`src/rtl/exu_div_issue_mbpta_ctl.sv`:
```
// Issue/collect controller for the constant-latency (MBPTA) divider: one request in flight, flush-safe.
// Optional latency checking and lat_err port are enabled by defining RV_DIV_MBPTA_LATENCY_CHECK_EN.
package exu_div_pkg;
    typedef struct packed {
        logic valid;
        logic unsign;
        logic rem;
    } div_pkt_t;
endpackage

module exu_div_issue_mbpta_ctl
    import exu_div_pkg::*;
#(
    parameter int DIV_LATENCY = 36
) (
    input  logic        clk,
    input  logic        rst,
    input  logic        req_valid,
    output logic        req_ready,
    input  logic [31:0] req_dividend,
    input  logic [31:0] req_divisor,
    input  logic        req_unsign,
    input  logic        req_rem,
    input  logic [4:0]  req_tag,
    input  logic        flush_lower,
    output div_pkt_t    dp,
    output logic [31:0] dividend,
    output logic [31:0] divisor,
    input  logic        div_stall,
    input  logic        div_finish,
    input  logic [31:0] div_out,
    output logic        wb_valid,
    input  logic        wb_ready,
    output logic [4:0]  wb_tag,
    output logic [31:0] wb_data,
    output logic        busy
`ifdef RV_DIV_MBPTA_LATENCY_CHECK_EN
    ,
    output logic        lat_err
`endif
);

    typedef enum logic [2:0] {
        IDLE,
        ISSUE,
        WAIT,
        WB,
        DRAIN
    } state_t;

    state_t     state;
    logic [5:0] cnt;

`ifdef RV_DIV_MBPTA_LATENCY_CHECK_EN
    localparam logic [5:0] CNT_EXPECTED = 6'(DIV_LATENCY - 1);
    localparam logic [5:0] CNT_TIMEOUT  = 6'(DIV_LATENCY + 2);
`endif

    assign req_ready = (state == IDLE);

    // dp is a one-cycle launch pulse; every path except IDLE->ISSUE clears it.
    always_ff @(posedge clk or posedge rst) begin
        if (rst) begin
            state    <= IDLE;
            cnt      <= '0;
            dp       <= '0;
            dividend <= '0;
            divisor  <= '0;
            wb_valid <= 1'b0;
            wb_tag   <= '0;
            wb_data  <= '0;
            busy     <= 1'b0;
`ifdef RV_DIV_MBPTA_LATENCY_CHECK_EN
            lat_err  <= 1'b0;
`endif
        end else begin
            dp <= '0;
            case (state)
                IDLE: begin
                    if (req_valid && !flush_lower) begin
                        dividend  <= req_dividend;
                        divisor   <= req_divisor;
                        wb_tag    <= req_tag;
                        dp.valid  <= 1'b1;
                        dp.unsign <= req_unsign;
                        dp.rem    <= req_rem;
                        busy      <= 1'b1;
                        state     <= ISSUE;
                    end
`ifdef RV_DIV_MBPTA_LATENCY_CHECK_EN
                    if (div_finish) begin
                        lat_err <= 1'b1;
                    end
`endif
                end
                ISSUE: begin
                    cnt   <= 6'd1;
                    state <= flush_lower ? DRAIN : WAIT;
                end
                WAIT: begin
                    if (cnt != 6'd63) begin
                        cnt <= cnt + 6'd1;
                    end
                    if (flush_lower && div_finish) begin
                        busy  <= 1'b0;
                        state <= IDLE;
                    end else if (div_finish) begin
                        wb_data  <= div_out;
                        wb_valid <= 1'b1;
                        state    <= WB;
`ifdef RV_DIV_MBPTA_LATENCY_CHECK_EN
                        if (cnt != CNT_EXPECTED) begin
                            lat_err <= 1'b1;
                        end
`endif
                    end else if (flush_lower) begin
                        state <= DRAIN;
`ifdef RV_DIV_MBPTA_LATENCY_CHECK_EN
                    end else if (cnt == CNT_TIMEOUT) begin
                        // Divider overdue: give up and treat any late completion as orphaned.
                        cnt     <= cnt;
                        lat_err <= 1'b1;
                        state   <= DRAIN;
`endif
                    end
                end
                WB: begin
                    if (wb_ready) begin
                        wb_valid <= 1'b0;
                        busy     <= 1'b0;
                        state    <= IDLE;
                    end
`ifdef RV_DIV_MBPTA_LATENCY_CHECK_EN
                    if (div_finish) begin
                        lat_err <= 1'b1;
                    end
`endif
                end
                DRAIN: begin
                    if (div_finish || !div_stall) begin
                        busy  <= 1'b0;
                        state <= IDLE;
                    end
                end
                default: begin
                    busy  <= 1'b0;
                    state <= IDLE;
                end
            endcase
        end
    end

endmodule

```
`config.mk`:
```
export PLATFORM = asap7
export DESIGN_NAME = exu_div_issue_mbpta_ctl
export DESIGN_NICKNAME = d
export VERILOG_FILES = /design/src/rtl/exu_div_issue_mbpta_ctl.sv
export SDC_FILE = /design/constraint.sdc
export NUM_CORES = 1
export LEC_CHECK = 0
export BUFFER_PORTS_ARGS = -buffer_cell BUFx2_ASAP7_75t_R
export CAP_MARGIN = 15
export CELL_PAD_IN_SITES_DETAIL_PLACEMENT = 1
export CELL_PAD_IN_SITES_GLOBAL_PLACEMENT = 1
export CORE_AREA = 1 1 15.3 15.5
export CORNER = TC
export DETAILED_ROUTE_END_ITERATION = 10
export DIE_AREA = 0 0 16.3 16.5
export HOLD_SLACK_MARGIN = 2.0
export PLACE_DENSITY_LB_ADDON = 0.1
export SLEW_MARGIN = 25
export SYNTH_ARGS = -nofsm -noshare
export SYNTH_HDL_FRONTEND = slang
export SYNTH_SLANG_ARGS = --single-unit
```
`constraint.sdc`:
```
# times in ps, capacitances in fF
create_clock -name clk -period 910 [get_ports clk]
set_clock_uncertainty 20 [all_clocks]
set_input_delay 182 -clock clk [delete_from_list [all_inputs] [get_ports clk]]
set_output_delay 182 -clock clk [all_outputs]
set_load 5 [all_outputs]
```
# After elaboration in Yosys (flattened, before gate mapping)

Cells that the tools add are included.

Register bits: 109
Bits in latches: 0
Memory bits (writable): 0
Bits in read-only memories: 0
Bits of input ports: 110
Output and inout port bits: 107
Word-level logic and storage cells: 53
Memories: 0

Add/sub/neg operators: 0
Multipliers: 0
Divide/modulo/power cells: 0
$lt $le $gt $ge: 0
Equal/unequal tests: 11
Shift-type cells: 0
Multiplexer cells: 18
Bitwise logic cells: 2
Reductions and logical operators: 12

Operators with widths:

| kind                                                            | number |
|---|---|
| 3-bit 2-to-1 mux                                                | 9 |
| 3-bit case mux with 5 select lines                              | 1 |
| 2-bit != test, second input constant                            | 5 |
| 4-bit AND reduction                                             | 2 |
| 3-bit by 2-bit == test with 1-bit output, second input constant | 2 |
| 1-bit 2-to-1 mux                                                | 6 |
| 1-bit case mux with 5 select lines                              | 1 |
| 5-bit AND reduction                                             | 1 |
| 4-bit != test, second input constant                            | 1 |
| 3-bit by 1-bit == test with 1-bit output, second input constant | 1 |
| 3-bit == test, second input constant                            | 1 |
| 3-bit logical NOT                                               | 1 |
| 3-bit AND reduction                                             | 1 |
| 1-bit logical AND                                               | 2 |
| 1-bit logical NOT                                               | 2 |
| 2-bit by 1-bit != test with 1-bit output, second input constant | 1 |
| 1-bit inverter                                                  | 2 |
| 1-bit case mux with 2 select lines                              | 1 |
| 2-bit AND reduction                                             | 1 |
| 2-bit nonzero test                                              | 1 |
| 1-bit logical OR                                                | 1 |

# Logic depth before layout (Yosys ltp)

Gate-level depths: netlist of run 1.

Word-level depth: 4
Gate-level depth with buffers: 7
Mapped depth without buffers: 5

# Worst setup path before layout of run 1

Ideal clock, no wire load.

Path type: input-to-reg
From: in div_finish
To: reg wb_data[6]
Setup time: 18.8 ps
Arrival time: 322.1 ps
Data required time: 871.2 ps
Path slack: 549.1 ps
Stages: 6
Buffers on the path: 2
Cells stage by stage: INVx1 OR4x1 BUFx6f BUFx6f NAND2x1 OA21x2

Word-level cells in the longest chain between the ends: 3

Ends and longest elaborated chain:

| what                            | line | text |
|---|---|---|
| start, declared                 | 30   | `input logic div_finish,` |
| 1-bit logical AND               | 104  | `if (flush_lower && div_finish) begin` |
| 1-bit inverter (no line)        | n/a  |  |
| 3-bit AND reduction (no line) * | n/a  |  |
| end signal, assigned            | 108  | `wb_data <= div_out;` |
| end, declared                   | 35   | `output logic [31:0] wb_data,` |

Mark *: on every way between the ends. The rest lies on a longest branch, timed or not.
A chain may end at the register's enable or synchronous reset.

# Worst setup path after layout of run 1

From: in flush_lower
To: reg divisor[17]

Word-level cells in the longest chain between the ends: 3

Ends and longest elaborated chain:

| what                          | line | text |
|---|---|---|
| start, declared               | 25   | `input logic flush_lower,` |
| 1-bit logical NOT             | 80   | `if (req_valid && !flush_lower) begin` |
| 1-bit logical AND             | 80   |  |
| 2-bit AND reduction (no line) | n/a  |  |
| end signal, assigned          | 82   | `divisor <= req_divisor;` |
| end, declared                 | 28   | `output logic [31:0] divisor,` |

Every way passes these cells.

==> impl_metrics.env, run 1 <==
export IMPL_status="finished clean"
export IMPL_hold_path_startpoint="busy$_DFFE_PP0P_"
export IMPL_grt_overflow=0
export IMPL_h_tree_depth=3
export IMPL_power_mw=0.727
export IMPL_ioPinCount=217
export IMPL_core_um2=204
export IMPL_synth_area_per_cell_um2=0.148
export IMPL_power_frac_seq_pct=37.5
export IMPL_area_growth_pct=33.5
export IMPL_drtPass1Iterations=3
export IMPL_grt_pass1_vias=5168
export IMPL_syn_instance_count=477
export IMPL_netlist_cell_type_count=25
export IMPL_rsz0062_at_grt="false"
export IMPL_wl_per_cell_um=1.86
export IMPL_period_needed_ps=444
export IMPL_detail_route_antenna_nets=0
export IMPL_syn_cell_area_um2=70.5
export IMPL_crit_slowest_cell="INVx4"
export IMPL_critPathBufInv=3
export IMPL_nFillCells=1402
export IMPL_p_leak_nw=66.6
export IMPL_yosys_top_cells_area="DFFASRHQNx1, OA21x2, OR2x2, INVx1, NAND2x1"
export IMPL_numCtsBuffers=9
export IMPL_gp_congestion=0.547
export IMPL_rr_endpoint="divisor[13]$_DFFE_PP0P_"
export IMPL_portBuffers=216
export IMPL_clk_latency_ps=67
export IMPL_power_frac_comb_pct=51.0
export IMPL_cts_resized=0
export IMPL_async_flop_share_pct=100
export IMPL_hold_path_class="reg -> reg"
export IMPL_crit_arrival_ps=471
export IMPL_path_clk_slew_ps=31
export IMPL_yosysWarnings=1
export IMPL_intPower_mw=0.431
export IMPL_slew_limit_headroom_pct=30.1
export IMPL_antenna_cells=0
export IMPL_netlist_top_cell_by_area="DFFASRHQNx1"
export IMPL_vias_per_cell=5.66
export IMPL_drc=0
export IMPL_synth_most_common_cell="INVx1"
export IMPL_track_usage_pct=7.57
export IMPL_p_clk_share_pct=11.5
export IMPL_drv_cap=0
export IMPL_hold_viol_final=0
export IMPL_worstHoldEndpoint="busy$_DFFE_PP0P_"
export IMPL_placed_area_um2=92.1
export IMPL_crit_family="buffers and inverters"
export IMPL_critPathKind="in -> reg"
export IMPL_path_cells="BUFx2 > OR4x1 > BUFx3 > INVx4 > OA21x2"
export IMPL_ir_drop_mv=1.51
export IMPL_die_x_um=16.3
export IMPL_fmax_ghz=2.25
export IMPL_post_place_ws_ps=388
export IMPL_maxSlewViolCount=0
export IMPL_finalSetupTns_ps=0
export IMPL_vias=5109
export IMPL_cts_setup_buffers=0
export IMPL_fin_area_um2=94.1
export IMPL_yosysTopAreaCellShare_pct=58.6
export IMPL_dp_final_hpwl_um=1270
export IMPL_crit_path_max_fanout=72
export IMPL_r2r_cells=5
export IMPL_cts_tree="built"
export IMPL_fin_ws_ps=466
export IMPL_synthTopCellsByCount="INVx1, DFFASRHQNx1, OA21x2"
export IMPL_cp_slowest_stage_delay_ps=94
export IMPL_cp_start_kind="input port"
export IMPL_holdPathStages=1
export IMPL_setup_viol=0
export IMPL_clk_root_buffer_cell="BUFx4"
export IMPL_final_period_utilization_pct=48.8
export IMPL_die_h_um=16.5
export IMPL_synth_seq_cells=109
export IMPL_worstReg2RegStart="state[2]$_DFFE_PP0P_"
export IMPL_num_nets_final=902
export IMPL_netSwitchingPower_mw=0.297
export IMPL_ys_seq_area_share_pct=58.6
export IMPL_final_layout_size_suffix_gt1_share_pct=52.2
export IMPL_dieArea_um2=269
export IMPL_grt_max_degree=73
export IMPL_sw_frac_of_total_pct=40.8
export IMPL_end_kind="flip-flop"
export IMPL_rows=53
export IMPL_ys_flop_type="DFFASRHQNx1"
export IMPL_power_density_nw_per_um2=7730
export IMPL_whs_ps=36.5
export IMPL_cts_hold_buf=0
export IMPL_cts_buffer_depth=2
export IMPL_start_util_pct=34.5
export IMPL_grt_pass1_wl_um=2580
export IMPL_cts_sinks=109
export IMPL_wirelength_um=1680
export IMPL_drt_iter0_drc=66
export IMPL_required_ps=938
export IMPL_reg2reg_slack_ps=495
export IMPL_max_slew_worst_pin_slew_ps=224
cell type report:
cell class / count / area (µm²) / area share [%]
flip-flops and latches: 109 / 41.3 / 43.9
multi-input cells: 228 / 21.8 / 23.1
repair buffers: 219 / 16.0 / 17.0
inverters: 116 / 5.16 / 5.49
tie cells: 109 / 4.77 / 5.07
well taps: 106 / 3.09 / 3.29
clock buffers: 13 / 1.68 / 1.78
clock inverters: 3 / 0.292 / 0.310
cells in the final DEF (no fill, tap or decap), drive strengths merged:
cell type | Yosys | layout
TIEHI | 1 | 109
OR4 | 3 | 3
NOR2 | 1 | 1
OR2 | 70 | 70
AOI21 | 2 | 2
DFFASRHQN | 109 | 109
INV | 116 | 119
AO21 | 2 | 2
OAI21 | 1 | 1
AND5 | 1 | 1
OA211 | 1 | 1
NAND2 | 33 | 33
OA21 | 102 | 102
BUF | 23 | 232
AND2 | 4 | 4
AND3 | 3 | 3
OR3 | 1 | 1
OR5 | 1 | 1
AND4 | 3 | 3
how the worst max path moves through the flow:
stage                 from                       end  cells past startpoint
2_1_floorplan          rst          busy$_DFFE_PP0P_                      1
3_3_place_gp   flush_lower  dividend[26]$_DFFE_PP0P_                      5
3_5_place_dp   flush_lower   divisor[20]$_DFFE_PP0P_                      5
4_1_cts        flush_lower   dividend[2]$_DFFE_PP0P_                      5
5_1_grt        flush_lower   divisor[17]$_DFFE_PP0P_                      5
6_report       flush_lower   divisor[17]$_DFFE_PP0P_                      5
layer usage:
metal / routed length (µm) / vias to the layer above / global-route usage [%]
M1: - / 1946 / -
M2: 624 / 2734 / 16.1
M3: 738 / 303 / 14.2
M4: 189 / 126 / 3.50
M5: 130 / 0 / 3.77
M6: 0 / 0 / 0
M7: 0 / - / 0
per-stage QoR:
stage,utilization (%),instances
6_report,46.1,903
5_1_grt,46.1,903
4_1_cts,46.1,903
3_5_place_dp,45.1,887
3_3_place_gp,45.1,887
2_1_floorplan,-,585
power by group through the flow:
| stage | Sequential [mW] | Combinational [mW] | Clock [mW] |
|---|---|---|---|
| finish | 0.273 | 0.371 | 0.0836 |
| global route | 0.277 | 0.387 | 0.0892 |
| CTS | 0.273 | 0.375 | 0.0859 |
| detailed placement | 0.278 | 0.374 | 0 |
| global placement | 0.277 | 0.371 | 0 |
| floorplan | 0.275 | 0.276 | 0 |
worst reg2reg max path: stages, from the launching register on:
cell and delay, ps:
DFFASRHQNx1 91, NAND2x2 20, OR4x1 40, BUFx3 49
INVx4 98, OA21x2 80
cells by family (layout without fill, tap and decap cells):
| kind of cell | count (synthesis) | count (layout) | share of synthesized area (%) |
|---|---|---|---|
| compound gates | 108 | 108 | 15.7 |
| buf+inv | 139 | 351 | 10.4 |
| flops | 109 | 109 | 58.6 |
| other cells | 1 | 109 | 0.0621 |
| simple gates | 120 | 120 | 15.2 |
flip-flops by register name, summed over array words and instances, names as in the netlist:
signal	cells
wb_tag	5
state	3
wb_valid	1
wb_data	32
dp	3
busy	1
dividend	32
divisor	32
Note: power is estimated with default switching activity, not from simulation.
==> inputs of run 2 (changes only) <==
Clock period 910 ps to 400 ps, I/O delays scaled along.
==> run 2 against run 1 <==
Against the previous run: global-route usage rose by 0.22 points; register-to-register slack got worse by 410 ps; clock-buffer cell count did not move; critical endpoint is now req_ready; largest cell class unchanged; wire length rose by 1.8%; non-clock buffer count rose by 6; final cell count rose by 0.55%; design area rose by 0.67%.
==> impl_metrics.env, run 2 (synthesized netlist as in run 1, its figures left out) <==
export IMPL_nFillCells=1439
export IMPL_dp_cells=891
export IMPL_p_leak_nw=67.9
export IMPL_cts_hold_buf=0
export IMPL_grt_pass1_wl_um=2650
export IMPL_cp_start_kind="flip-flop"
export IMPL_detail_route_antenna_nets=0
export IMPL_critPathKind="reg -> out"
export IMPL_drt_iter0_drc=62
export IMPL_wl_m3_um=781
export IMPL_cts_resized=0
export IMPL_status="finished clean"
export IMPL_clk_latency_ps=65
export IMPL_crit_path_max_fanout=8
export IMPL_mostFrequentLayoutCells="BUFx2, INVx1, DFFASRHQNx1, TIEHIx1, OA21x2"
export IMPL_cts_buffer_depth=2
export IMPL_vias=5147
export IMPL_end_kind="output pin"
export IMPL_final_common_cell="BUFx2"
export IMPL_hold_path_class="in -> reg"
export IMPL_numCtsBuffers=9
export IMPL_slew_limit_headroom_pct=49.1
export IMPL_grt_max_degree=71
export IMPL_drc=0
export IMPL_start_util_pct=34.5
export IMPL_dp_final_hpwl_um=1330
export IMPL_die_x_um=16.3
export IMPL_die_h_um=16.5
export IMPL_fmax_ghz=3.04
export IMPL_finalSetupTns_ps=0
export IMPL_rsz0062_at_grt="false"
export IMPL_clk_root_buffer_cell="BUFx4"
export IMPL_largestRegisters="dividend x32, divisor x32, wb_data x32"
export IMPL_dieArea_um2=269
export IMPL_rows=53
export IMPL_wirelength_m2_um=642
export IMPL_ir_drop_mv=3.18
export IMPL_num_nets_final=908
export IMPL_gp_congestion=0.561
export IMPL_area_growth_pct=34.4
export IMPL_drv_cap=0
export IMPL_h_tree_depth=3
export IMPL_power_mw=1.64
export IMPL_path_clk_slew_ps=31
export IMPL_wirelength_um=1710
export IMPL_vias_per_cell=5.67
export IMPL_cts_tree="built"
export IMPL_hold_viol_final=0
export IMPL_antenna_cells=0
export IMPL_core_um2=204
export IMPL_portBuffers=216
export IMPL_max_slew_worst_pin_slew_ps=163
export IMPL_final_period_utilization_pct=82.2
export IMPL_grt_overflow=0
export IMPL_setup_viol=0
export IMPL_period_needed_ps=329
export IMPL_drtPass1Iterations=2
export IMPL_cts_setup_buffers=0
export IMPL_power_density_nw_per_um2=17400
export IMPL_track_usage_pct=7.78
export IMPL_maxSlewViolCount=0
export IMPL_ioPinCount=217
export IMPL_grt_pass1_vias=5275
export IMPL_required_ps=300
export IMPL_crit_arrival_ps=229
export IMPL_routed_wl_m4_um=169
export IMPL_cts_sinks=109
export IMPL_final_instance_count_excl_fill=908
export IMPL_final_layout_size_suffix_gt1_share_pct=52.5
export IMPL_wl_per_cell_um=1.89
==> run 2: per-stage QoR <==
step	utilization [%]	hold slack, ps	worst slack [ps]	instance area [µm²]
floorplan	-	36.0	9.22	75.2
global placement	45.5	38.4	97.1	92.8
detailed placement	45.5	39.2	95.3	92.8
CTS	46.3	4.50	68.0	94.6
global route	46.4	3.46	60.4	94.7
finish	46.4	10.5	71.3	94.7
==> run 2: cell type report <==
type / count / area, µm² / share of cell area, %
tie cells: 109 / 4.77 / 5.03
multi-input cells: 228 / 21.8 / 23.0
flip-flops and latches: 109 / 41.3 / 43.6
clock inverters: 2 / 0.175 / 0.185
clock buffers: 13 / 1.57 / 1.66
inverters: 116 / 5.16 / 5.45
repair buffers: 225 / 16.9 / 17.8
well taps: 106 / 3.09 / 3.26
==> run 2: path summary, 6_finish.rpt <==
| kind | cells past startpoint | startpoint | end | slack [ps] |
|---|---|---|---|---|
| max | 2 | state[2]$_DFFE_PP0P_ | req_ready | 71 |
| min | 2 | div_out[31] | wb_data[31]$_DFFE_PP0P_ | 10 |
| max reg2reg | 5 | state[2]$_DFFE_PP0P_ | dividend[1]$_DFFE_PP0P_ | 87 |
| min reg2reg | 1 | wb_valid$_DFFE_PP0P_ | wb_valid$_DFFE_PP0P_ | 37 |
| max in group asynchronous | 3 | rst | dividend[25]$_DFFE_PP0P_ | 237 |
| min in group asynchronous | 2 | rst | wb_data[2]$_DFFE_PP0P_ | 13 |
==> run 2: critical path, cell delays in order, from the launching register on <==
cell	delay, ps
DFFASRHQNx1	91
AND3x1	40
BUFx2	30
==> run 2: layer usage <==
| metal | track usage [%] | share of wire [%] | up-vias |
|---|---|---|---|
| M5 | 3.46 | 7.1 | 0 |
| M4 | 3.28 | 9.9 | 121 |
| M3 | 15.1 | 46 | 301 |
| M7 | 0 | 0 | - |
| M2 | 16.6 | 37 | 2768 |
| M6 | 0 | 0 | 0 |
| M1 | - | - | 1957 |
==> run 2: where the power goes <==
| group | internal (mW) | switching (mW) | total, mW |
|---|---|---|---|
| clock network | 0.0749 | 0.102 | 0.177 |
| logic | 0.347 | 0.500 | 0.847 |
| registers | 0.552 | 0.0694 | 0.621 |
| total | 0.974 | 0.671 | 1.64 |
